This run uses the ASAP7 PDK with modified .lib files. The gates' delay, capacitance and power values were changed, so the results differ from those of the original ASAP7. The other PDK files (.lef, .gds, wire RC) are unchanged.

--- src/rtl/softmax_group_norm_if.sv ---
// Vector stream bundle for softmax_group_norm:
// input side (in_*) and normalised output side (out_*).
interface softmax_group_norm_if #(
  parameter int BW = 8,
  parameter int N  = 8
);
  logic            in_valid;
  logic            in_ready;
  logic [BW*N-1:0] in_data;
  logic            in_last;
  logic            out_valid;
  logic            out_ready;
  logic [BW*N-1:0] out_data;
  logic            out_last;

  modport master (
    output in_valid, in_data, in_last, out_ready,
    input  in_ready, out_valid, out_data, out_last
  );

  modport slave (
    input  in_valid, in_data, in_last, out_ready,
    output in_ready, out_valid, out_data, out_last
  );
endinterface

--- src/rtl/softmax_group_norm.sv ---
// LUT exp per lane, LSA/GSA exp-sum, sequential reciprocal,
// then normalised vectors streamed out under valid/ready.
module softmax_group_norm #(
  parameter int BW   = 8,
  parameter int N    = 8,
  parameter int G    = 8,
  parameter int EXPW = 8
) (
  input  logic            clk,
  input  logic            reset,
  input  logic            mode,
  input  logic            lut_wr_en,
  input  logic            lut_wr_msb,
  input  logic [BW/2-1:0] lut_wr_addr,
  input  logic [EXPW-1:0] lut_wr_data,
  output logic            lut_err,
  softmax_group_norm_if.slave s
);
  localparam int SUMW = EXPW + $clog2(N*G);
  localparam int RW   = EXPW + BW + 1;
  localparam int HW   = BW / 2;
  localparam int LD   = 1 << HW;
  localparam int IW   = (G > 1) ? $clog2(G) : 1;
  localparam int CW   = $clog2(G + 1);
  localparam int DW   = $clog2(RW);
  localparam int PW   = EXPW + RW;

  typedef enum logic [1:0] {IDLE, ACCUM, DIV, EMIT} state_t;

  state_t state, state_n;

  logic [EXPW-1:0]   lut_m [LD];
  logic [EXPW-1:0]   lut_l [LD];
  logic [EXPW-1:0]   ebuf  [G][N];
  logic [2*EXPW-1:0] pr    [N];
  logic [EXPW-1:0]   e     [N];
  logic [PW-1:0]     pp    [N];
  logic [PW-1:0]     sh    [N];
  logic [SUMW-1:0]   vsum, sum, rem;
  logic [SUMW:0]     trial;
  logic [RW-1:0]     dv, q;
  logic [DW-1:0]     dcnt;
  logic [CW-1:0]     cnt, nvec, ptr;
  logic [IW-1:0]     widx;
  logic [BW*N-1:0]   od;
  logic              mode_q, acc, close, ge, load, fin;

  always_comb begin
    vsum = '0;
    for (int i = 0; i < N; i++) begin
      pr[i] = (2*EXPW)'(lut_m[s.in_data[BW*i+HW +: HW]])
            * (2*EXPW)'(lut_l[s.in_data[BW*i +: HW]]);
      e[i]  = EXPW'(pr[i] >> EXPW);
      vsum  = vsum + SUMW'(e[i]);
    end
  end

  always_comb begin
    state_n    = state;
    s.in_ready = 1'b0;
    acc        = 1'b0;
    close      = 1'b0;
    unique case (state)
      IDLE: begin
        s.in_ready = 1'b1;
        acc   = s.in_valid;
        close = acc & (~mode | s.in_last | (G == 1));
        if (acc) state_n = close ? DIV : ACCUM;
      end
      ACCUM: begin
        s.in_ready = 1'b1;
        acc   = s.in_valid;
        close = acc & (~mode_q | s.in_last
              | (cnt == CW'(G - 1)));
        if (close) state_n = DIV;
      end
      DIV:
        if (dcnt == DW'(RW - 1)) state_n = EMIT;
      EMIT:
        if (fin) state_n = IDLE;
      default: state_n = IDLE;
    endcase
  end

  assign widx  = (state == IDLE) ? '0 : cnt[IW-1:0];
  assign trial = {rem, dv[RW-1]};
  assign ge    = trial >= {1'b0, sum};
  assign fin   = (state == EMIT) & s.out_valid
               & s.out_ready & s.out_last;
  assign load  = (state == EMIT) & (~s.out_valid
               | (s.out_ready & ~s.out_last));

  // Lane scale by the reciprocal, saturating to BW bits.
  always_comb begin
    od = '0;
    for (int i = 0; i < N; i++) begin
      pp[i] = PW'(ebuf[ptr[IW-1:0]][i]) * PW'(q);
      sh[i] = pp[i] >> EXPW;
      od[BW*i +: BW] = (|sh[i][PW-1:BW])
                     ? {BW{1'b1}} : sh[i][BW-1:0];
    end
  end

  always_ff @(posedge clk) begin
    if (acc)
      for (int i = 0; i < N; i++) ebuf[widx][i] <= e[i];
  end

  always_ff @(posedge clk) begin
    if (reset) begin
      state       <= IDLE;
      sum         <= '0;
      mode_q      <= 1'b0;
      cnt         <= '0;
      nvec        <= '0;
      ptr         <= '0;
      rem         <= '0;
      dv          <= '0;
      q           <= '0;
      dcnt        <= '0;
      lut_err     <= 1'b0;
      s.out_valid <= 1'b0;
      s.out_last  <= 1'b0;
      s.out_data  <= '0;
      for (int i = 0; i < LD; i++) begin
        lut_m[i] <= '0;
        lut_l[i] <= '0;
      end
    end else begin
      state   <= state_n;
      lut_err <= lut_wr_en & (state != IDLE);
      if (lut_wr_en && state == IDLE) begin
        if (lut_wr_msb) lut_m[lut_wr_addr] <= lut_wr_data;
        else            lut_l[lut_wr_addr] <= lut_wr_data;
      end
      if (acc) begin
        if (state == IDLE) begin
          sum    <= vsum;
          mode_q <= mode;
          cnt    <= CW'(1);
        end else begin
          sum <= sum + vsum;
          cnt <= cnt + CW'(1);
        end
      end
      if (close) begin
        nvec <= (state == IDLE) ? CW'(1) : cnt + CW'(1);
        rem  <= '0;
        dv   <= RW'(1) << (RW - 1);
        q    <= '0;
        dcnt <= '0;
      end
      if (state == DIV) begin
        rem  <= ge ? SUMW'(trial - {1'b0, sum})
                   : trial[SUMW-1:0];
        dv   <= dv << 1;
        dcnt <= dcnt + DW'(1);
        ptr  <= '0;
        // Zero sum yields an all-ones quotient; force it to 0.
        if (dcnt == DW'(RW - 1) && sum == '0) q <= '0;
        else q <= {q[RW-2:0], ge};
      end
      if (load) begin
        s.out_data  <= od;
        s.out_last  <= (ptr == nvec - CW'(1));
        s.out_valid <= 1'b1;
        ptr         <= ptr + CW'(1);
      end else if (fin) begin
        s.out_valid <= 1'b0;
        s.out_last  <= 1'b0;
      end
    end
  end
endmodule
--- src/flat_wrapper.sv ---
// flat-port wrapper written by rule: the top's interface ports become plain ports
module softmax_group_norm_flat 
#(
  parameter int BW   = 8,
  parameter int N    = 8,
  parameter int G    = 8,
  parameter int EXPW = 8
)
  (clk, reset, mode, lut_wr_en, lut_wr_msb, lut_wr_addr, lut_wr_data, lut_err, s_in_valid, s_in_data, s_in_last, s_out_ready, s_in_ready, s_out_valid, s_out_data, s_out_last);
  softmax_group_norm_if #(.BW(BW), .N(N)) s_i ();
  input  logic clk;
  input  logic reset;
  input  logic mode;
  input  logic lut_wr_en;
  input  logic lut_wr_msb;
  input  logic [BW/2-1:0] lut_wr_addr;
  input  logic [EXPW-1:0] lut_wr_data;
  output logic lut_err;
  input wire logic [$bits(s_i.in_valid)-1:0] s_in_valid;
  input wire logic [$bits(s_i.in_data)-1:0] s_in_data;
  input wire logic [$bits(s_i.in_last)-1:0] s_in_last;
  input wire logic [$bits(s_i.out_ready)-1:0] s_out_ready;
  output wire logic [$bits(s_i.in_ready)-1:0] s_in_ready;
  output wire logic [$bits(s_i.out_valid)-1:0] s_out_valid;
  output wire logic [$bits(s_i.out_data)-1:0] s_out_data;
  output wire logic [$bits(s_i.out_last)-1:0] s_out_last;
  assign s_i.in_valid = s_in_valid;
  assign s_i.in_data = s_in_data;
  assign s_i.in_last = s_in_last;
  assign s_i.out_ready = s_out_ready;
  assign s_in_ready = s_i.in_ready;
  assign s_out_valid = s_i.out_valid;
  assign s_out_data = s_i.out_data;
  assign s_out_last = s_i.out_last;
  softmax_group_norm #(.BW(BW), .N(N), .G(G), .EXPW(EXPW)) u_core (.clk(clk), .reset(reset), .mode(mode), .lut_wr_en(lut_wr_en), .lut_wr_msb(lut_wr_msb), .lut_wr_addr(lut_wr_addr), .lut_wr_data(lut_wr_data), .lut_err(lut_err), .s(s_i));
endmodule
--- config.mk ---
export PLATFORM = asap7
export DESIGN_NAME = softmax_group_norm_flat
export DESIGN_NICKNAME = d
export VERILOG_FILES = /design/src/rtl/softmax_group_norm_if.sv /design/src/rtl/softmax_group_norm.sv /design/src/flat_wrapper.sv
export SDC_FILE = /design/constraint.sdc
export NUM_CORES = 2
export LEC_CHECK = 0
export BUFFER_PORTS_ARGS = -buffer_cell BUFx2_ASAP7_75t_R
export CAP_MARGIN = 20
export CORE_MARGIN = 2.5
export CORE_UTILIZATION = 45
export CORNER = TC
export DETAILED_ROUTE_END_ITERATION = 6
export GPL_TIMING_DRIVEN = 0
export PLACE_DENSITY_LB_ADDON = 0.05
export SETUP_SLACK_MARGIN = 5.0
export SYNTH_ARGS = -nofsm -noshare
export SYNTH_HDL_FRONTEND = slang
export SYNTH_SLANG_ARGS = --single-unit
export TC_NLDM_LIB_FILES = /design/modified/asap7sc7p5t_AO_RVT_TT_nldm_211120.lib /design/modified/asap7sc7p5t_INVBUF_RVT_TT_nldm_220122.lib /design/modified/asap7sc7p5t_OA_RVT_TT_nldm_211120.lib /design/modified/asap7sc7p5t_SIMPLE_RVT_TT_nldm_211120.lib /design/modified/asap7sc7p5t_SEQ_RVT_TT_nldm_220123.lib
--- constraint.sdc ---
# times in ps, capacitances in fF
create_clock -name clk -period 3850 [get_ports clk]
set_clock_uncertainty 10 [all_clocks]
set_input_delay 192.5 -clock clk [delete_from_list [all_inputs] [get_ports clk]]
set_output_delay 192.5 -clock clk [all_outputs]
set_load 3 [all_outputs]
--- asap7_excerpts/config.mk ---
# Some lines of asap7/config.mk
# A value set with ?= is a default, which the design's own settings replace.
export DONT_USE_CELLS          = *x1p*_ASAP7* *xp*_ASAP7*
export DONT_USE_CELLS          += SDF* ICG*
export PLACE_DENSITY ?= 0.60
export MIN_ROUTING_LAYER       ?= M2
export MIN_CLK_ROUTING_LAYER   ?= M4
export MAX_ROUTING_LAYER       ?= M7
--- asap7_excerpts/tech.lef ---
# Some lines of asap7/lef/asap7_tech_1x_201209.lef
LAYER M1
  TYPE ROUTING ;
  DIRECTION VERTICAL ;
  PITCH 0.036 ;
  WIDTH 0.018 ;
END M1
LAYER M2
  TYPE ROUTING ;
  DIRECTION HORIZONTAL ;
  WIDTH 0.018 ;
  PITCH 0.045 0.036 ;
END M2
LAYER M3
  TYPE ROUTING ;
  DIRECTION VERTICAL ;
  PITCH 0.036 ;
  WIDTH 0.018 ;
END M3
LAYER M4
  TYPE ROUTING ;
  DIRECTION HORIZONTAL ;
  PITCH 0.048 ;
  WIDTH 0.024 ;
END M4
LAYER M5
  TYPE ROUTING ;
  DIRECTION VERTICAL ;
  PITCH 0.048 ;
  WIDTH 0.024 ;
END M5
LAYER M6
  TYPE ROUTING ;
  DIRECTION HORIZONTAL ;
  PITCH 0.064 ;
  WIDTH 0.032 ;
END M6
LAYER M7
  TYPE ROUTING ;
  DIRECTION VERTICAL ;
  PITCH 0.064 ;
  WIDTH 0.032 ;
  TYPE ROUTING ;
  DIRECTION VERTICAL ;
END M7
# Some lines of asap7/lef/asap7sc7p5t_28_R_1x_220121a.lef
SITE asap7sc7p5t
  CLASS CORE ;
  SIZE 0.054 BY 0.270 ;
END asap7sc7p5t
--- asap7_excerpts/setRC.tcl ---
# Some lines of asap7/setRC.tcl
# kohm/um and fF/um, for estimates until the routed wires are extracted.
set_layer_rc -layer M2 -resistance 4.62311E-02 -capacitance 1.84542E-01
set_layer_rc -layer M3 -resistance 3.63251E-02 -capacitance 1.53955E-01
set_layer_rc -layer M4 -resistance 2.03083E-02 -capacitance 1.89434E-01
set_layer_rc -layer M5 -resistance 1.93005E-02 -capacitance 1.71593E-01
set_layer_rc -layer M6 -resistance 1.18619E-02 -capacitance 1.76146E-01
set_layer_rc -layer M7 -resistance 1.25311E-02 -capacitance 1.47030E-01
set_wire_rc -signal -resistance 3.23151E-02 -capacitance 1.73323E-01
set_wire_rc -clock -resistance 5.13971E-02 -capacitance 1.44549E-01
--- asap7_excerpts/modified/cells.lib ---
/* Modified .lib (not the original ASAP7 values) */
/* An excerpt, not the whole library; the values are the modified ones that the flow read. Cells:
   for some kinds of gate, the type with the most total area after synthesis. Some cells of the
   worst setup path after synthesis are included. Delay tables are given for some arcs of that path,
   cut to the rows and columns near its slews and loads. Of an arc's conditions, only those that set
   its delay on the path are kept. Further tables are examples, with their first few index points
   only. All files have the units and conditions of the first. Everything else is left out. */
/* /design/modified/asap7sc7p5t_AO_RVT_TT_nldm_211120.lib (modified) */
library (asap7sc7p5t_AO_RVT_TT_nldm_211120) {
  delay_model : table_lookup;
  capacitive_load_unit (1,ff);
  leakage_power_unit : "1pW";
  time_unit : "1ps";
  voltage_unit : "1V";
  input_threshold_pct_fall : 50;
  input_threshold_pct_rise : 50;
  nom_voltage : 0.7;
  output_threshold_pct_fall : 50;
  output_threshold_pct_rise : 50;
  slew_lower_threshold_pct_fall : 10;
  slew_lower_threshold_pct_rise : 10;
  slew_upper_threshold_pct_fall : 90;
  slew_upper_threshold_pct_rise : 90;
  lu_table_template (delay_template_7x7_x1) {
    variable_1 : input_net_transition;
    variable_2 : total_output_net_capacitance;
  }
  cell (AO21x1_ASAP7_75t_R) {
    area : 0.08748;
    leakage_power () {
      value : 77.6531;
    }
    pin (Y) {
      direction : output;
      function : "(A1 * A2) + (B)";
      max_capacitance : 46.08;
      timing () {
        related_pin : "B";
        timing_sense : positive_unate;
        timing_type : combinational;
        when : "(!A1 * A2)";
        cell_fall (delay_template_7x7_x1) {
          index_1 ("10, 20, 40");
          index_2 ("0.72, 1.44");
          values ( \
            "26.9112, 30.6341", \
            "30.0332, 33.7313", \
            "35.3089, 39.1316" \
          );
        }
      }
    }
    pin (A1) {
      direction : input;
      capacitance : 0.572706;
      rise_capacitance : 0.572706;
      fall_capacitance : 0.563903;
    }
    pin (A2) {
      direction : input;
      capacitance : 0.587121;
      rise_capacitance : 0.587121;
      fall_capacitance : 0.586698;
    }
    pin (B) {
      direction : input;
      capacitance : 0.587859;
      rise_capacitance : 0.581445;
      fall_capacitance : 0.587859;
    }
  }
}
/* /design/modified/asap7sc7p5t_INVBUF_RVT_TT_nldm_220122.lib (modified) */
library (asap7sc7p5t_INVBUF_RVT_TT_nldm_211120) {
  lu_table_template (delay_template_7x7_x1) {
    variable_1 : input_net_transition;
    variable_2 : total_output_net_capacitance;
  }
  cell (BUFx2_ASAP7_75t_R) {
    area : 0.0729;
    leakage_power () {
      value : 118.691;
    }
    pin (Y) {
      direction : output;
      function : "A";
      max_capacitance : 92.16;
      timing () {
        related_pin : "A";
        timing_sense : positive_unate;
        timing_type : combinational;
        cell_fall (delay_template_7x7_x1) {
          index_1 ("5, 10, 20");
          index_2 ("2.88, 5.76");
          values ( \
            "27.7578, 34.5468", \
            "29.9599, 36.7496", \
            "34.5966, 41.3" \
          );
        }
      }
    }
    pin (A) {
      direction : input;
      capacitance : 0.486194;
      rise_capacitance : 0.486194;
      fall_capacitance : 0.486149;
    }
  }
  cell (INVx1_ASAP7_75t_R) {
    area : 0.04374;
    leakage_power () {
      value : 26.6026;
    }
    pin (Y) {
      direction : output;
      function : "!A";
      max_capacitance : 46.08;
      timing () {
        related_pin : "A";
        timing_sense : negative_unate;
        timing_type : combinational;
        cell_fall (delay_template_7x7_x1) {
          index_1 ("80, 160, 320");
          index_2 ("1.44, 2.88, 5.76");
          values ( \
            "36.9999, 51.7867, 73.5423", \
            "48.7327, 69.2102, 99.4161", \
            "63.1783, 91.3928, 133.112" \
          );
        }
      }
    }
    pin (A) {
      direction : input;
      capacitance : 0.750113;
      rise_capacitance : 0.750113;
      fall_capacitance : 0.749773;
    }
  }
}
/* /design/modified/asap7sc7p5t_OA_RVT_TT_nldm_211120.lib (modified) */
library (asap7sc7p5t_OA_RVT_TT_nldm_211120) {
  lu_table_template (delay_template_7x7_x1) {
    variable_1 : input_net_transition;
    variable_2 : total_output_net_capacitance;
  }
  cell (OA211x2_ASAP7_75t_R) {
    area : 0.11664;
    leakage_power () {
      value : 107.743;
    }
    pin (Y) {
      direction : output;
      function : "(A1 * B * C) + (A2 * B * C)";
      max_capacitance : 92.16;
    }
    pin (A1) {
      direction : input;
      capacitance : 0.580829;
      rise_capacitance : 0.574916;
      fall_capacitance : 0.580829;
    }
    pin (A2) {
      direction : input;
      capacitance : 0.615121;
      rise_capacitance : 0.614815;
      fall_capacitance : 0.615121;
    }
    pin (B) {
      direction : input;
      capacitance : 0.468636;
      rise_capacitance : 0.468636;
      fall_capacitance : 0.461183;
    }
    pin (C) {
      direction : input;
      capacitance : 0.4813;
      rise_capacitance : 0.4813;
      fall_capacitance : 0.471069;
    }
  }
  cell (OAI21x1_ASAP7_75t_R) {
    area : 0.11664;
    pin (Y) {
      direction : output;
      function : "(!A1 * !A2) + (!B)";
      max_capacitance : 46.08;
      timing () {
        related_pin : "B";
        timing_sense : negative_unate;
        timing_type : combinational;
        when : "(!A1 * A2)";
        cell_rise (delay_template_7x7_x1) {
          index_1 ("20, 40");
          index_2 ("0.72, 1.44");
          values ( \
            "11.8713, 14.4863", \
            "15.7916, 19.5171" \
          );
        }
      }
    }
    pin (A1) {
      direction : input;
      capacitance : 1.32376;
      rise_capacitance : 1.32376;
      fall_capacitance : 1.30549;
    }
    pin (A2) {
      direction : input;
      capacitance : 1.13347;
      rise_capacitance : 1.13347;
      fall_capacitance : 1.13338;
    }
    pin (B) {
      direction : input;
      capacitance : 1.48832;
      rise_capacitance : 1.48577;
      fall_capacitance : 1.48832;
    }
  }
}
/* /design/modified/asap7sc7p5t_SIMPLE_RVT_TT_nldm_211120.lib (modified) */
library (asap7sc7p5t_SIMPLE_RVT_TT_nldm_211120) {
  lu_table_template (delay_template_7x7_x1) {
    variable_1 : input_net_transition;
    variable_2 : total_output_net_capacitance;
  }
  power_lut_template (power_template_7x7_x1) {
    variable_1 : input_transition_time;
    variable_2 : total_output_net_capacitance;
  }
  cell (AND2x2_ASAP7_75t_R) {
    area : 0.08748;
    leakage_power () {
      value : 109.344;
    }
    pin (Y) {
      direction : output;
      function : "(A * B)";
      max_capacitance : 92.16;
    }
    pin (A) {
      direction : input;
      capacitance : 0.41566;
      rise_capacitance : 0.41566;
      fall_capacitance : 0.404289;
    }
    pin (B) {
      direction : input;
      capacitance : 0.452637;
      rise_capacitance : 0.452381;
      fall_capacitance : 0.452637;
    }
  }
  cell (AND3x1_ASAP7_75t_R) {
    area : 0.08748;
    pin (Y) {
      direction : output;
      function : "(A * B * C)";
      max_capacitance : 46.08;
      timing () {
        related_pin : "B";
        timing_sense : positive_unate;
        timing_type : combinational;
        cell_rise (delay_template_7x7_x1) {
          index_1 ("10, 20, 40, 80");
          index_2 ("0.72, 1.44, 2.88");
          values ( \
            "36.3912, 42.0372, 51.7806", \
            "39.8065, 45.4202, 55.1499", \
            "45.6863, 51.4924, 61.3703", \
            "54.5003, 60.3453, 70.4087" \
          );
        }
      }
    }
    pin (A) {
      direction : input;
      capacitance : 0.507189;
      rise_capacitance : 0.506628;
      fall_capacitance : 0.507189;
    }
    pin (B) {
      direction : input;
      capacitance : 0.475593;
      rise_capacitance : 0.475593;
      fall_capacitance : 0.465347;
    }
    pin (C) {
      direction : input;
      capacitance : 0.474969;
      rise_capacitance : 0.474969;
      fall_capacitance : 0.463778;
    }
  }
  cell (FAx1_ASAP7_75t_R) {
    area : 0.20412;
    leakage_power () {
      value : 120.948;
    }
    pin (CON) {
      direction : output;
      function : "(!A * !B) + (!A * !CI) + (!B * !CI)";
      max_capacitance : 46.08;
      timing () {
        related_pin : "B";
        timing_sense : negative_unate;
        timing_type : combinational;
        when : "(!A * CI)";
        cell_rise (delay_template_7x7_x1) {
          index_1 ("40, 80");
          index_2 ("0.72, 1.44, 2.88, 5.76");
          values ( \
            "50.549, 60.1961, 78.5968, 115.054", \
            "65.7964, 78.5453, 100.093, 136.841" \
          );
        }
      }
      internal_power () {
        related_pin : "CI";
        when : "(!A * B)";
        rise_power (power_template_7x7_x1) {
          index_1 ("5, 10, 20");
          index_2 ("0.72, 1.44");
          values ( \
            "0.198019, 0.198788", \
            "0.196619, 0.197296", \
            "0.192345, 0.194398" \
          );
        }
      }
    }
    pin (SN) {
      direction : output;
      function : "(A * B * !CI) + (A * !B * CI) + (!A * B * CI) + (!A * !B * !CI)";
      max_capacitance : 46.08;
    }
    pin (A) {
      direction : input;
      capacitance : 1.80869;
      rise_capacitance : 1.80506;
      fall_capacitance : 1.80869;
    }
    pin (B) {
      direction : input;
      capacitance : 1.97674;
      rise_capacitance : 1.9759;
      fall_capacitance : 1.97674;
    }
    pin (CI) {
      direction : input;
      capacitance : 1.47952;
      rise_capacitance : 1.47738;
      fall_capacitance : 1.47952;
    }
  }
  cell (NAND2x1_ASAP7_75t_R) {
    area : 0.08748;
    leakage_power () {
      value : 75.7255;
    }
    pin (Y) {
      direction : output;
      function : "(!A) + (!B)";
      max_capacitance : 46.08;
      timing () {
        related_pin : "B";
        timing_sense : negative_unate;
        timing_type : combinational;
        cell_fall (delay_template_7x7_x1) {
          index_1 ("40, 80");
          index_2 ("0.72, 1.44");
          values ( \
            "13.4198, 17.5752", \
            "16.6203, 22.2434" \
          );
        }
      }
      internal_power () {
        related_pin : "B";
        rise_power (power_template_7x7_x1) {
          index_1 ("5, 10");
          index_2 ("0.72, 1.44, 2.88");
          values ( \
            "0.162872, 0.169351, 0.174598", \
            "0.156464, 0.16154, 0.167412" \
          );
        }
      }
    }
    pin (A) {
      direction : input;
      capacitance : 0.851557;
      rise_capacitance : 0.851557;
      fall_capacitance : 0.820415;
    }
    pin (B) {
      direction : input;
      capacitance : 0.851685;
      rise_capacitance : 0.850405;
      fall_capacitance : 0.851685;
    }
  }
  cell (NOR2x1_ASAP7_75t_R) {
    area : 0.08748;
    leakage_power () {
      value : 42.6727;
    }
    pin (Y) {
      direction : output;
      function : "(!A * !B)";
      max_capacitance : 46.08;
      timing () {
        related_pin : "A";
        timing_sense : negative_unate;
        timing_type : combinational;
        cell_rise (delay_template_7x7_x1) {
          index_1 ("5, 10");
          index_2 ("0.72, 1.44, 2.88");
          values ( \
            "11.6802, 15.211, 22.1669", \
            "13.5724, 17.1312, 24.1233" \
          );
        }
      }
    }
    pin (A) {
      direction : input;
      capacitance : 1.16158;
      rise_capacitance : 1.11794;
      fall_capacitance : 1.16158;
    }
    pin (B) {
      direction : input;
      capacitance : 1.17993;
      rise_capacitance : 1.17993;
      fall_capacitance : 1.17706;
    }
  }
  cell (OR3x1_ASAP7_75t_R) {
    area : 0.08748;
    leakage_power () {
      value : 55.3204;
    }
    pin (Y) {
      direction : output;
      function : "(A) + (B) + (C)";
      max_capacitance : 46.08;
      timing () {
        related_pin : "B";
        timing_sense : positive_unate;
        timing_type : combinational;
        cell_fall (delay_template_7x7_x1) {
          index_1 ("10, 20");
          index_2 ("0.72, 1.44");
          values ( \
            "24.285, 27.3328", \
            "26.3212, 29.3702" \
          );
        }
      }
    }
    pin (A) {
      direction : input;
      capacitance : 0.490952;
      rise_capacitance : 0.490952;
      fall_capacitance : 0.489212;
    }
    pin (B) {
      direction : input;
      capacitance : 0.459041;
      rise_capacitance : 0.449647;
      fall_capacitance : 0.459041;
    }
    pin (C) {
      direction : input;
      capacitance : 0.459279;
      rise_capacitance : 0.449008;
      fall_capacitance : 0.459279;
    }
  }
  cell (XNOR2x2_ASAP7_75t_R) {
    area : 0.16038;
    leakage_power () {
      value : 184.499;
    }
    pin (Y) {
      direction : output;
      function : "(A * B) + (!A * !B)";
      max_capacitance : 92.16;
      timing () {
        related_pin : "A";
        timing_sense : positive_unate;
        timing_type : combinational;
        when : "B";
        cell_rise (delay_template_7x7_x1) {
          index_1 ("5, 10, 20");
          index_2 ("1.44, 2.88");
          values ( \
            "34.4099, 40.2171", \
            "36.2242, 42.0306", \
            "39.7568, 45.544" \
          );
        }
      }
    }
    pin (A) {
      direction : input;
      capacitance : 1.12828;
      rise_capacitance : 1.12334;
      fall_capacitance : 1.12828;
    }
    pin (B) {
      direction : input;
      capacitance : 1.0908;
      rise_capacitance : 1.0908;
      fall_capacitance : 0.969493;
    }
  }
}
/* /design/modified/asap7sc7p5t_SEQ_RVT_TT_nldm_220123.lib (modified) */
library (asap7sc7p5t_SEQ_RVT_TT_nldm_220123) {
  lu_table_template (delay_template_7x7) {
    variable_1 : input_net_transition;
    variable_2 : total_output_net_capacitance;
  }
  power_lut_template (passive_power_template_7x1) {
    variable_1 : input_transition_time;
  }
  cell (DFFHQNx1_ASAP7_75t_R) {
    area : 0.2916;
    leakage_power () {
      value : 119.463;
    }
    pin (QN) {
      direction : output;
      function : "IQN";
      max_capacitance : 46.08;
      timing () {
        related_pin : "CLK";
        timing_sense : non_unate;
        timing_type : rising_edge;
        cell_rise (delay_template_7x7) {
          index_1 ("5, 10, 20");
          index_2 ("0.72, 1.44");
          values ( \
            "41.2593, 45.5475", \
            "42.7779, 47.0709", \
            "45.6452, 49.9395" \
          );
        }
      }
    }
    pin (CLK) {
      direction : input;
      capacitance : 0.469989;
      rise_capacitance : 0.469722;
      fall_capacitance : 0.469989;
      internal_power () {
        when : "(!D * !QN)";
        fall_power (passive_power_template_7x1) {
          index_1 ("5, 10");
          values ( \
            "0.499238, 0.496252" \
          );
        }
      }
    }
    pin (D) {
      direction : input;
      capacitance : 0.553234;
      rise_capacitance : 0.553234;
      fall_capacitance : 0.550149;
    }
    ff (IQN,IQNN) {
      clocked_on : "CLK";
      next_state : "!D";
    }
  }
}
The following results are with the modified .lib, not the original.
# ---- After elaboration in Yosys (flattened, before gate mapping)
# Memories as Yosys holds them, arrays and structs flattened. A register that Yosys moved wholly into a read port is not among the register bits.
# Index checks and enable logic that the tools add are counted.
dict set report totals {
  regBits 148
  ram_bits 768
  mem_count 3
}
# memory depth word_bits rd rd_ports_with_merged_regs wr line_no
set memory_table {}
lappend memory_table {u_core.ebuf 8 64 1 1 1 softmax_group_norm.sv:34} ;# logic [EXPW-1:0] ebuf [G][N];
lappend memory_table {u_core.lut_l 16 8 8 0 16 softmax_group_norm.sv:33} ;# logic [EXPW-1:0] lut_l [LD];
lappend memory_table {u_core.lut_m 16 8 8 0 16 softmax_group_norm.sv:32} ;# logic [EXPW-1:0] lut_m [LD];
dict set report classes {
  addsub 13
  mul 16
  magnitude_cmp 1
  eq_ne 10
  mux 55
  n_bitwise 16
  reduce_logical 21
}
# cell count
set op_table {}
lappend op_table {{8-bit by 17-bit multiplier with 25-bit output} 8}
lappend op_table {{8-bit by 8-bit multiplier with 16-bit output} 8}
lappend op_table {{17-bit 2-to-1 mux} 5}
lappend op_table {{14-bit by 8-bit adder with 14-bit output} 6}
lappend op_table {{8-bit 2-to-1 mux} 10}
lappend op_table {{9-bit OR reduction} 8}
lappend op_table {{14-bit 2-to-1 mux} 4}
lappend op_table {{4-bit 2-to-1 mux} 5}
lappend op_table {{1-bit 2-to-1 mux} 19}
lappend op_table {{8-bit OR reduction} 2}
lappend op_table {{15-bit by 14-bit greater-or-equal comparator with 1-bit output} 1}
lappend op_table {{14-bit adder} 1}
lappend op_table {{14-bit zero test} 1}
lappend op_table {{14-bit subtractor} 1}
lappend op_table {{2-bit 2-to-1 mux} 5}
lappend op_table {{5-bit 2-to-1 mux} 2}
lappend op_table {{8-bit by 8-bit adder with 9-bit output} 1}
lappend op_table {{3-bit 2-to-1 mux} 3}
lappend op_table {{4-bit by 1-bit adder with 4-bit output (second input constant)} 2}
lappend op_table {{1-bit bitwise AND} 8}
lappend op_table {{2-bit case mux with 4 select lines} 1}
lappend op_table {{2-bit nonzero test} 4}
lappend op_table {{5-bit by 1-bit adder with 5-bit output (second input constant)} 1}
lappend op_table {{5-bit == test (second input constant)} 1}
lappend op_table {{15 further kinds} 25}

# ---- Longest topological paths before layout
# An unclocked memory read counts as a cell.
dict set report depth {
  depth_word 11
  ltp_mapped 55
}

# ---- Worst setup path after synthesis
# No wires, ideal clock.
dict set report synth_timing {
  path_type {input to register}
  from {input s_in_data[40]}
  to {register u_core.sum[10]}
  setup_ps 18.7
  arrival_time_ps 3053.1
  t_required_ps 3821.3
  slack_ps 768.2
  cell_stages 49
  n_path_buf 7
  path_cell_list {BUFx2 -> BUFx2 -> BUFx2 -> BUFx2 -> BUFx2 -> BUFx2 -> NAND2x1 -> OA211x2 -> OR3x1 -> AND3x1 -> AO21x1 -> BUFx2 -> AND2x2 -> FAx1 -> INVx1 -> FAx1 -> INVx1 -> FAx1 -> [... 13 more ...] -> INVx1 -> FAx1 -> INVx1 -> FAx1 -> FAx1 -> INVx1 -> FAx1 -> INVx1 -> FAx1 -> INVx1 -> FAx1 -> INVx1 -> MAJx2 -> MAJx2 -> MAJx2 -> MAJx2 -> OAI21x1 -> AND3x1}
}
# item line_no
set synth_lines {}
lappend synth_lines {{from (decl)} flat_wrapper.sv:20} ;# input wire logic [$bits(s_i.in_data)-1:0] s_in_data;
lappend synth_lines {{to (signal assigned)} softmax_group_norm.sv:138} ;# sum <= vsum;
lappend synth_lines {{to (signal assigned)} softmax_group_norm.sv:142} ;# sum <= sum + vsum;
lappend synth_lines {{to (decl)} softmax_group_norm.sv:39} ;# logic [SUMW-1:0] vsum, sum, rem;

# ---- Use of the excerpt's cells after synthesis
# cell_type count area_um2
set synth_cell_usage {}
lappend synth_cell_usage {DFFHQNx1 904 263.606}
lappend synth_cell_usage {FAx1 1012 206.569}
lappend synth_cell_usage {NAND2x1 1641 143.555}
lappend synth_cell_usage {OA211x2 1204 140.435}
lappend synth_cell_usage {NOR2x1 1178 103.051}
lappend synth_cell_usage {INVx1 2243 98.109}
lappend synth_cell_usage {BUFx2 1206 87.917}
lappend synth_cell_usage {XNOR2x2 483 77.464}
lappend synth_cell_usage {AO21x1 834 72.958}
lappend synth_cell_usage {AND2x2 623 54.500}
lappend synth_cell_usage {OR3x1 555 48.551}
lappend synth_cell_usage {AND3x1 392 34.292}
lappend synth_cell_usage {OAI21x1 156 18.196}
lappend synth_cell_usage {{other types (41)} 1958 231.603}
lappend synth_cell_usage {total 14389 1580.807}

# ---- Worst setup path after synthesis, arc by arc
# No wires, ideal clock.
dict set report synth_launch {
  path_type {input to register}
  port_arrival_ps 192.5
}
# cell_type arc edge_in_out input_transition_ps load_cap_fF arc_delay_ps
set synth_arcs {}
lappend synth_arcs {BUFx2 A->Y rise->rise 0.0 5.73 31.8}
lappend synth_arcs {BUFx2 A->Y rise->rise 37.1 7.67 51.8}
lappend synth_arcs {BUFx2 A->Y rise->rise 48.4 6.58 52.0}
lappend synth_arcs {BUFx2 A->Y rise->rise 42.7 6.73 51.0}
lappend synth_arcs {BUFx2 A->Y rise->rise 43.3 6.60 50.9}
lappend synth_arcs {BUFx2 A->Y rise->rise 42.7 6.81 51.3}
lappend synth_arcs {NAND2x1 B->Y rise->fall 43.8 0.47 12.2}
lappend synth_arcs {OA211x2 C->Y fall->fall 14.3 0.46 44.1}
lappend synth_arcs {OR3x1 B->Y fall->fall 14.4 0.46 24.1}
lappend synth_arcs {AND3x1 C->Y fall->fall 9.0 0.59 24.5}
lappend synth_arcs {AO21x1 B->Y fall->fall 13.5 0.49 26.8}
lappend synth_arcs {BUFx2 A->Y fall->fall 10.7 3.75 32.3}
lappend synth_arcs {{[... 32 more ...]} - - - - -}
lappend synth_arcs {FAx1 B->CON fall->rise 50.7 0.75 55.1}
lappend synth_arcs {INVx1 A->Y rise->fall 90.9 1.98 44.4}
lappend synth_arcs {FAx1 B->CON fall->rise 50.8 0.75 55.1}
lappend synth_arcs {INVx1 A->Y rise->fall 91.4 3.09 56.0}
lappend synth_arcs {FAx1 B->CON fall->rise 63.6 2.87 91.1}
lappend synth_arcs {INVx1 A->Y rise->fall 121.9 1.70 46.3}
lappend synth_arcs {MAJx2 B->Y fall->fall 55.0 0.95 67.1}
lappend synth_arcs {MAJx2 C->Y fall->fall 18.3 3.25 57.1}
lappend synth_arcs {MAJx2 C->Y fall->fall 30.0 0.95 53.1}
lappend synth_arcs {MAJx2 C->Y fall->fall 17.9 2.08 52.5}
lappend synth_arcs {OAI21x1 B->Y fall->rise 23.8 0.48 11.7}
lappend synth_arcs {AND3x1 B->Y rise->rise 20.7 0.55 38.7}
dict set report synth_capture {
  arrival_time_ps 3053.1
  t_required_ps 3821.3
  slack_ps 768.2
}

The following results are with the modified .lib, not the original.
==> results_dict.tcl <==
set metrics [dict create \
    outcome "finished, final reports clean" \
    synth.top_cell.area_share_pct 16.7 \
    rsz0062_at_grt "false" \
    totalWireLength_microns 57300 \
    finalSetupViolations 0 \
    grt.m3_usage_pct 32.8 \
    io-pin-count 152 \
    detailroute.via_count 132000 \
    cellLeakagePower_nw 1090 \
    post-cts-setup-buffer-count 0 \
    number_of_buffers_created_by_cts 59 \
    post_synth_inst_count 14400 \
    yosys-top-cells-count "INVx1 (2,243), NAND2x1 (1,641), BUFx2 (1,206), OA211x2 (1,204), NOR2x1 (1,178)" \
    area.growth.synth_to_final_pct 4.13 \
    fmax_mhz 300 \
    grt_busiest_layer "M2" \
    detailedPlacementHpwl_microns 44300 \
    critPathRequiredTime_ps 3973 \
    worst_hold_path_class "register to register" \
    cts_tree "built" \
    final-hold-violation-count 0 \
    cts_max_path_buffers 3 \
    mean_post_synth_cell_area_sq_um 0.110 \
    yosys.cell_count.top_type "INVx1" \
    power.density_cell_area_nw_per_um2 1230 \
    tritoncts_num_sinks 904 \
    finalWeightedCongestion 0.659 \
    synth.top_cells.by_area "DFFHQNx1 (17%), FAx1 (13%), NAND2x1 (9.1%)" \
    die_area_sq_um 4130 \
    setup-tns-final_ps 0 \
    setup.worst_path.start_class "input pin" \
    vias_per_cell 8.66 \
    ys_dominant_reg_cell "DFFHQNx1" \
    wl_per_cell_microns 3.75 \
    remaining_number_of_nets_flagged_by_the_antenna_check_after_routing 0 \
    core_region_area_sq_um 3480 \
    grt_first_pass_wirelength_microns 78500 \
    share_of_the_yosys_chip_area_belonging_to_registers_pct 16.7 \
    die-height_microns 64.3 \
    detailedRoute.firstIterationViolations 3644 \
    cts.repair.resized 0 \
    timing_worst_slew_pin_value_ps 294 \
    timing.critical_path.arrival_ps 3458 \
    post-layout-total-power_mw 2.02 \
    drt_pre_antenna_iters 6 \
    synthesis.nets 15500 \
    globalRoute.totalOverflow 0 \
    critPathMaxFanout 10 \
    grt_pass1_vias 115000 \
    worstSetupEndpointType "register" \
    ctsRootBufferMaster "BUFx16f" \
    critPathKind "input pin to register" \
    synth_largest_area_cell "DFFHQNx1" \
    groute.layer.m4.usage_pct 5.24 \
    max-cap-violations 0 \
    cts_hold_repair.buffers 0 \
    yosys_warnings 1 \
    cpPeakStageDelay_ps 237 \
    final_period_minus_worst_setup_slack_ps 3335 \
    row_count 218 \
    groute.usage.overall_pct 16.0 \
    htree_num_levels 2 \
    final_max_slew_viol_count 0 \
    port_buffers 112 \
    peak_supply_drop_mv 4.58 \
    cell_area_after_synthesis_sq_um 1580 \
    initial_utilization_pct 45.4 \
    async_set_reset_flop_share_out_of_synthesis_pct 0 \
    num_antenna_cells 0 \
    slew_hr_pct 8.11 \
    use_m2_pct 33.4 \
    flops_latches_synth 904 \
    critical-path-top-cell-by-count "FAx1" \
    clock_latency_late_sink_ps 150 \
    detail_route.drc_violations 0 \
    grt_start_max_net_pins 23 \
    final_worst_path_cycle_share_pct 86.6 \
    post_synth_num_cell_types 54 \
    finalNetCount 15700 \
    layout-drive-gt1-share_pct 36.3 \
    worst_path_clk_slew_ps 20 \
    die_width_microns 64.3 \
    cp_max_delay_cell "FAx1" \
]
==> layer usage <==
layer | wire length (microns) | share of wire [%] | up-vias
M1 | - | - | 44600
M7 | 124 | 0.22 | -
M3 | 27600 | 48 | 10800
M4 | 7120 | 12 | 1405
M2 | 18600 | 32 | 75600
M6 | 46 | 0.080 | 18
M5 | 3880 | 6.8 | 42
==> area by class of cell <==
cell class	instances	area, sq um
Fill cell	18900	1840
Timing Repair Buffer	137	10.2
Clock buffer	87	32.4
Multi-Input combinational cell	9944	1120
Inverter	2249	98.5
Tap cell	656	19.1
Buffer	1292	97.5
Sequential cell	904	264
Clock inverter	23	3.56
==> metrics by stage <==
stage | cell area, sq um | worst slack [ps] | std cells | hold slack (ps) | util (%)
final | 1650 | 515 | 15300 | 44.1 | 47.3
after global routing | 1650 | 386 | 15300 | 45.6 | 47.3
after CTS | 1650 | 554 | 15300 | 40.9 | 47.2
after detailed placement | 1610 | 381 | 15200 | 43.0 | 46.2
after global placement | 1610 | 159 | 15200 | 42.3 | 46.2
after floorplan | 1580 | 768 | 14400 | 40.6 | -
==> kinds of logic (layout without fill, tap and decap cells) <==
group	Yosys count	count (layout)	share of synthesized area [%]
buffers and inverters	3541	3788	12.4
adder cells (fa/ha/maj)	1298	1298	15.4
AO/OA/AOI/OAI	3318	3318	22.7
flip-flops	904	904	16.7
AND/OR/NAND/NOR	4692	4692	26.3
XOR/XNOR	636	636	6.46
==> worst paths after layout <==
check                           from                 end  slack (ps)  depth (start not counted)
setup / recovery        s_in_data[8]       u_core.sum[8]         515                         54
hold reg to reg   u_core.ebuf[6][40]  u_core.ebuf[6][40]          44                          1
setup reg to reg  u_core.lut_l[8][2]       u_core.sum[8]         672                         47
hold / removal    u_core.ebuf[6][40]  u_core.ebuf[6][40]          44                          1
==> where the power goes <==
part	internal [mW]	switching, mW	leakage, nW	total (mW)
Clock	0.146	0.120	47.1	0.266
Sequential	0.287	0.0195	103	0.306
Combinational	0.529	0.915	942	1.45
Total	0.962	1.05	1090	2.02
==> worst max-delay path, delay by kind of cell <==
kind                     cells  cell delay, ps
XOR/XNOR                     4             285
adder cells (fa/ha/maj)     16            1581
AO/OA/AOI/OAI               11             380
buffers and inverters       18             815
AND/OR/NAND/NOR              5             182
==> state kept, by name (all words and copies together) (netlist names), named ones only <==
| register | cells |
|---|---|
| u_core.lut_err | 1 |
| u_core.q | 17 |
| u_core.s.out_valid | 1 |
| u_core.lut_m | 128 |
| u_core.nvec | 4 |
| u_core.sum | 14 |
| u_core.ebuf | 512 |
| u_core.rem | 14 |
| u_core.lut_l | 128 |
| u_core.mode_q | 1 |
| u_core.ptr | 4 |
| u_core.cnt | 4 |
| u_core.state | 2 |
| u_core.dcnt | 5 |
| u_core.dv | 1 |
| u_core.s.out_data | 64 |
| u_core.s.out_last | 1 |
==> layout by cell type (no fill, tap or decap), types with 28 or more instances in the layout <==
cell type	instances
INVx1	2243
AND2x2	623
NAND2x1	1641
XNOR2x2	483
AO21x1	834
OR3x1	555
MAJx2	286
XOR2x2	148
AOI21x1	44
AND3x1	392
DFFHQNx1	904
OAI21x1	156
OA21x2	776
AND4x1	28
FAx1	1012
BUFx3	55
OR2x2	169
NOR2x1	1178
OA211x2	1204
AO32x1	121
BUFx2	1344
BUFx24	66
OR4x1	33
OAI22x1	41
Power figures use the tool's default switching activity.
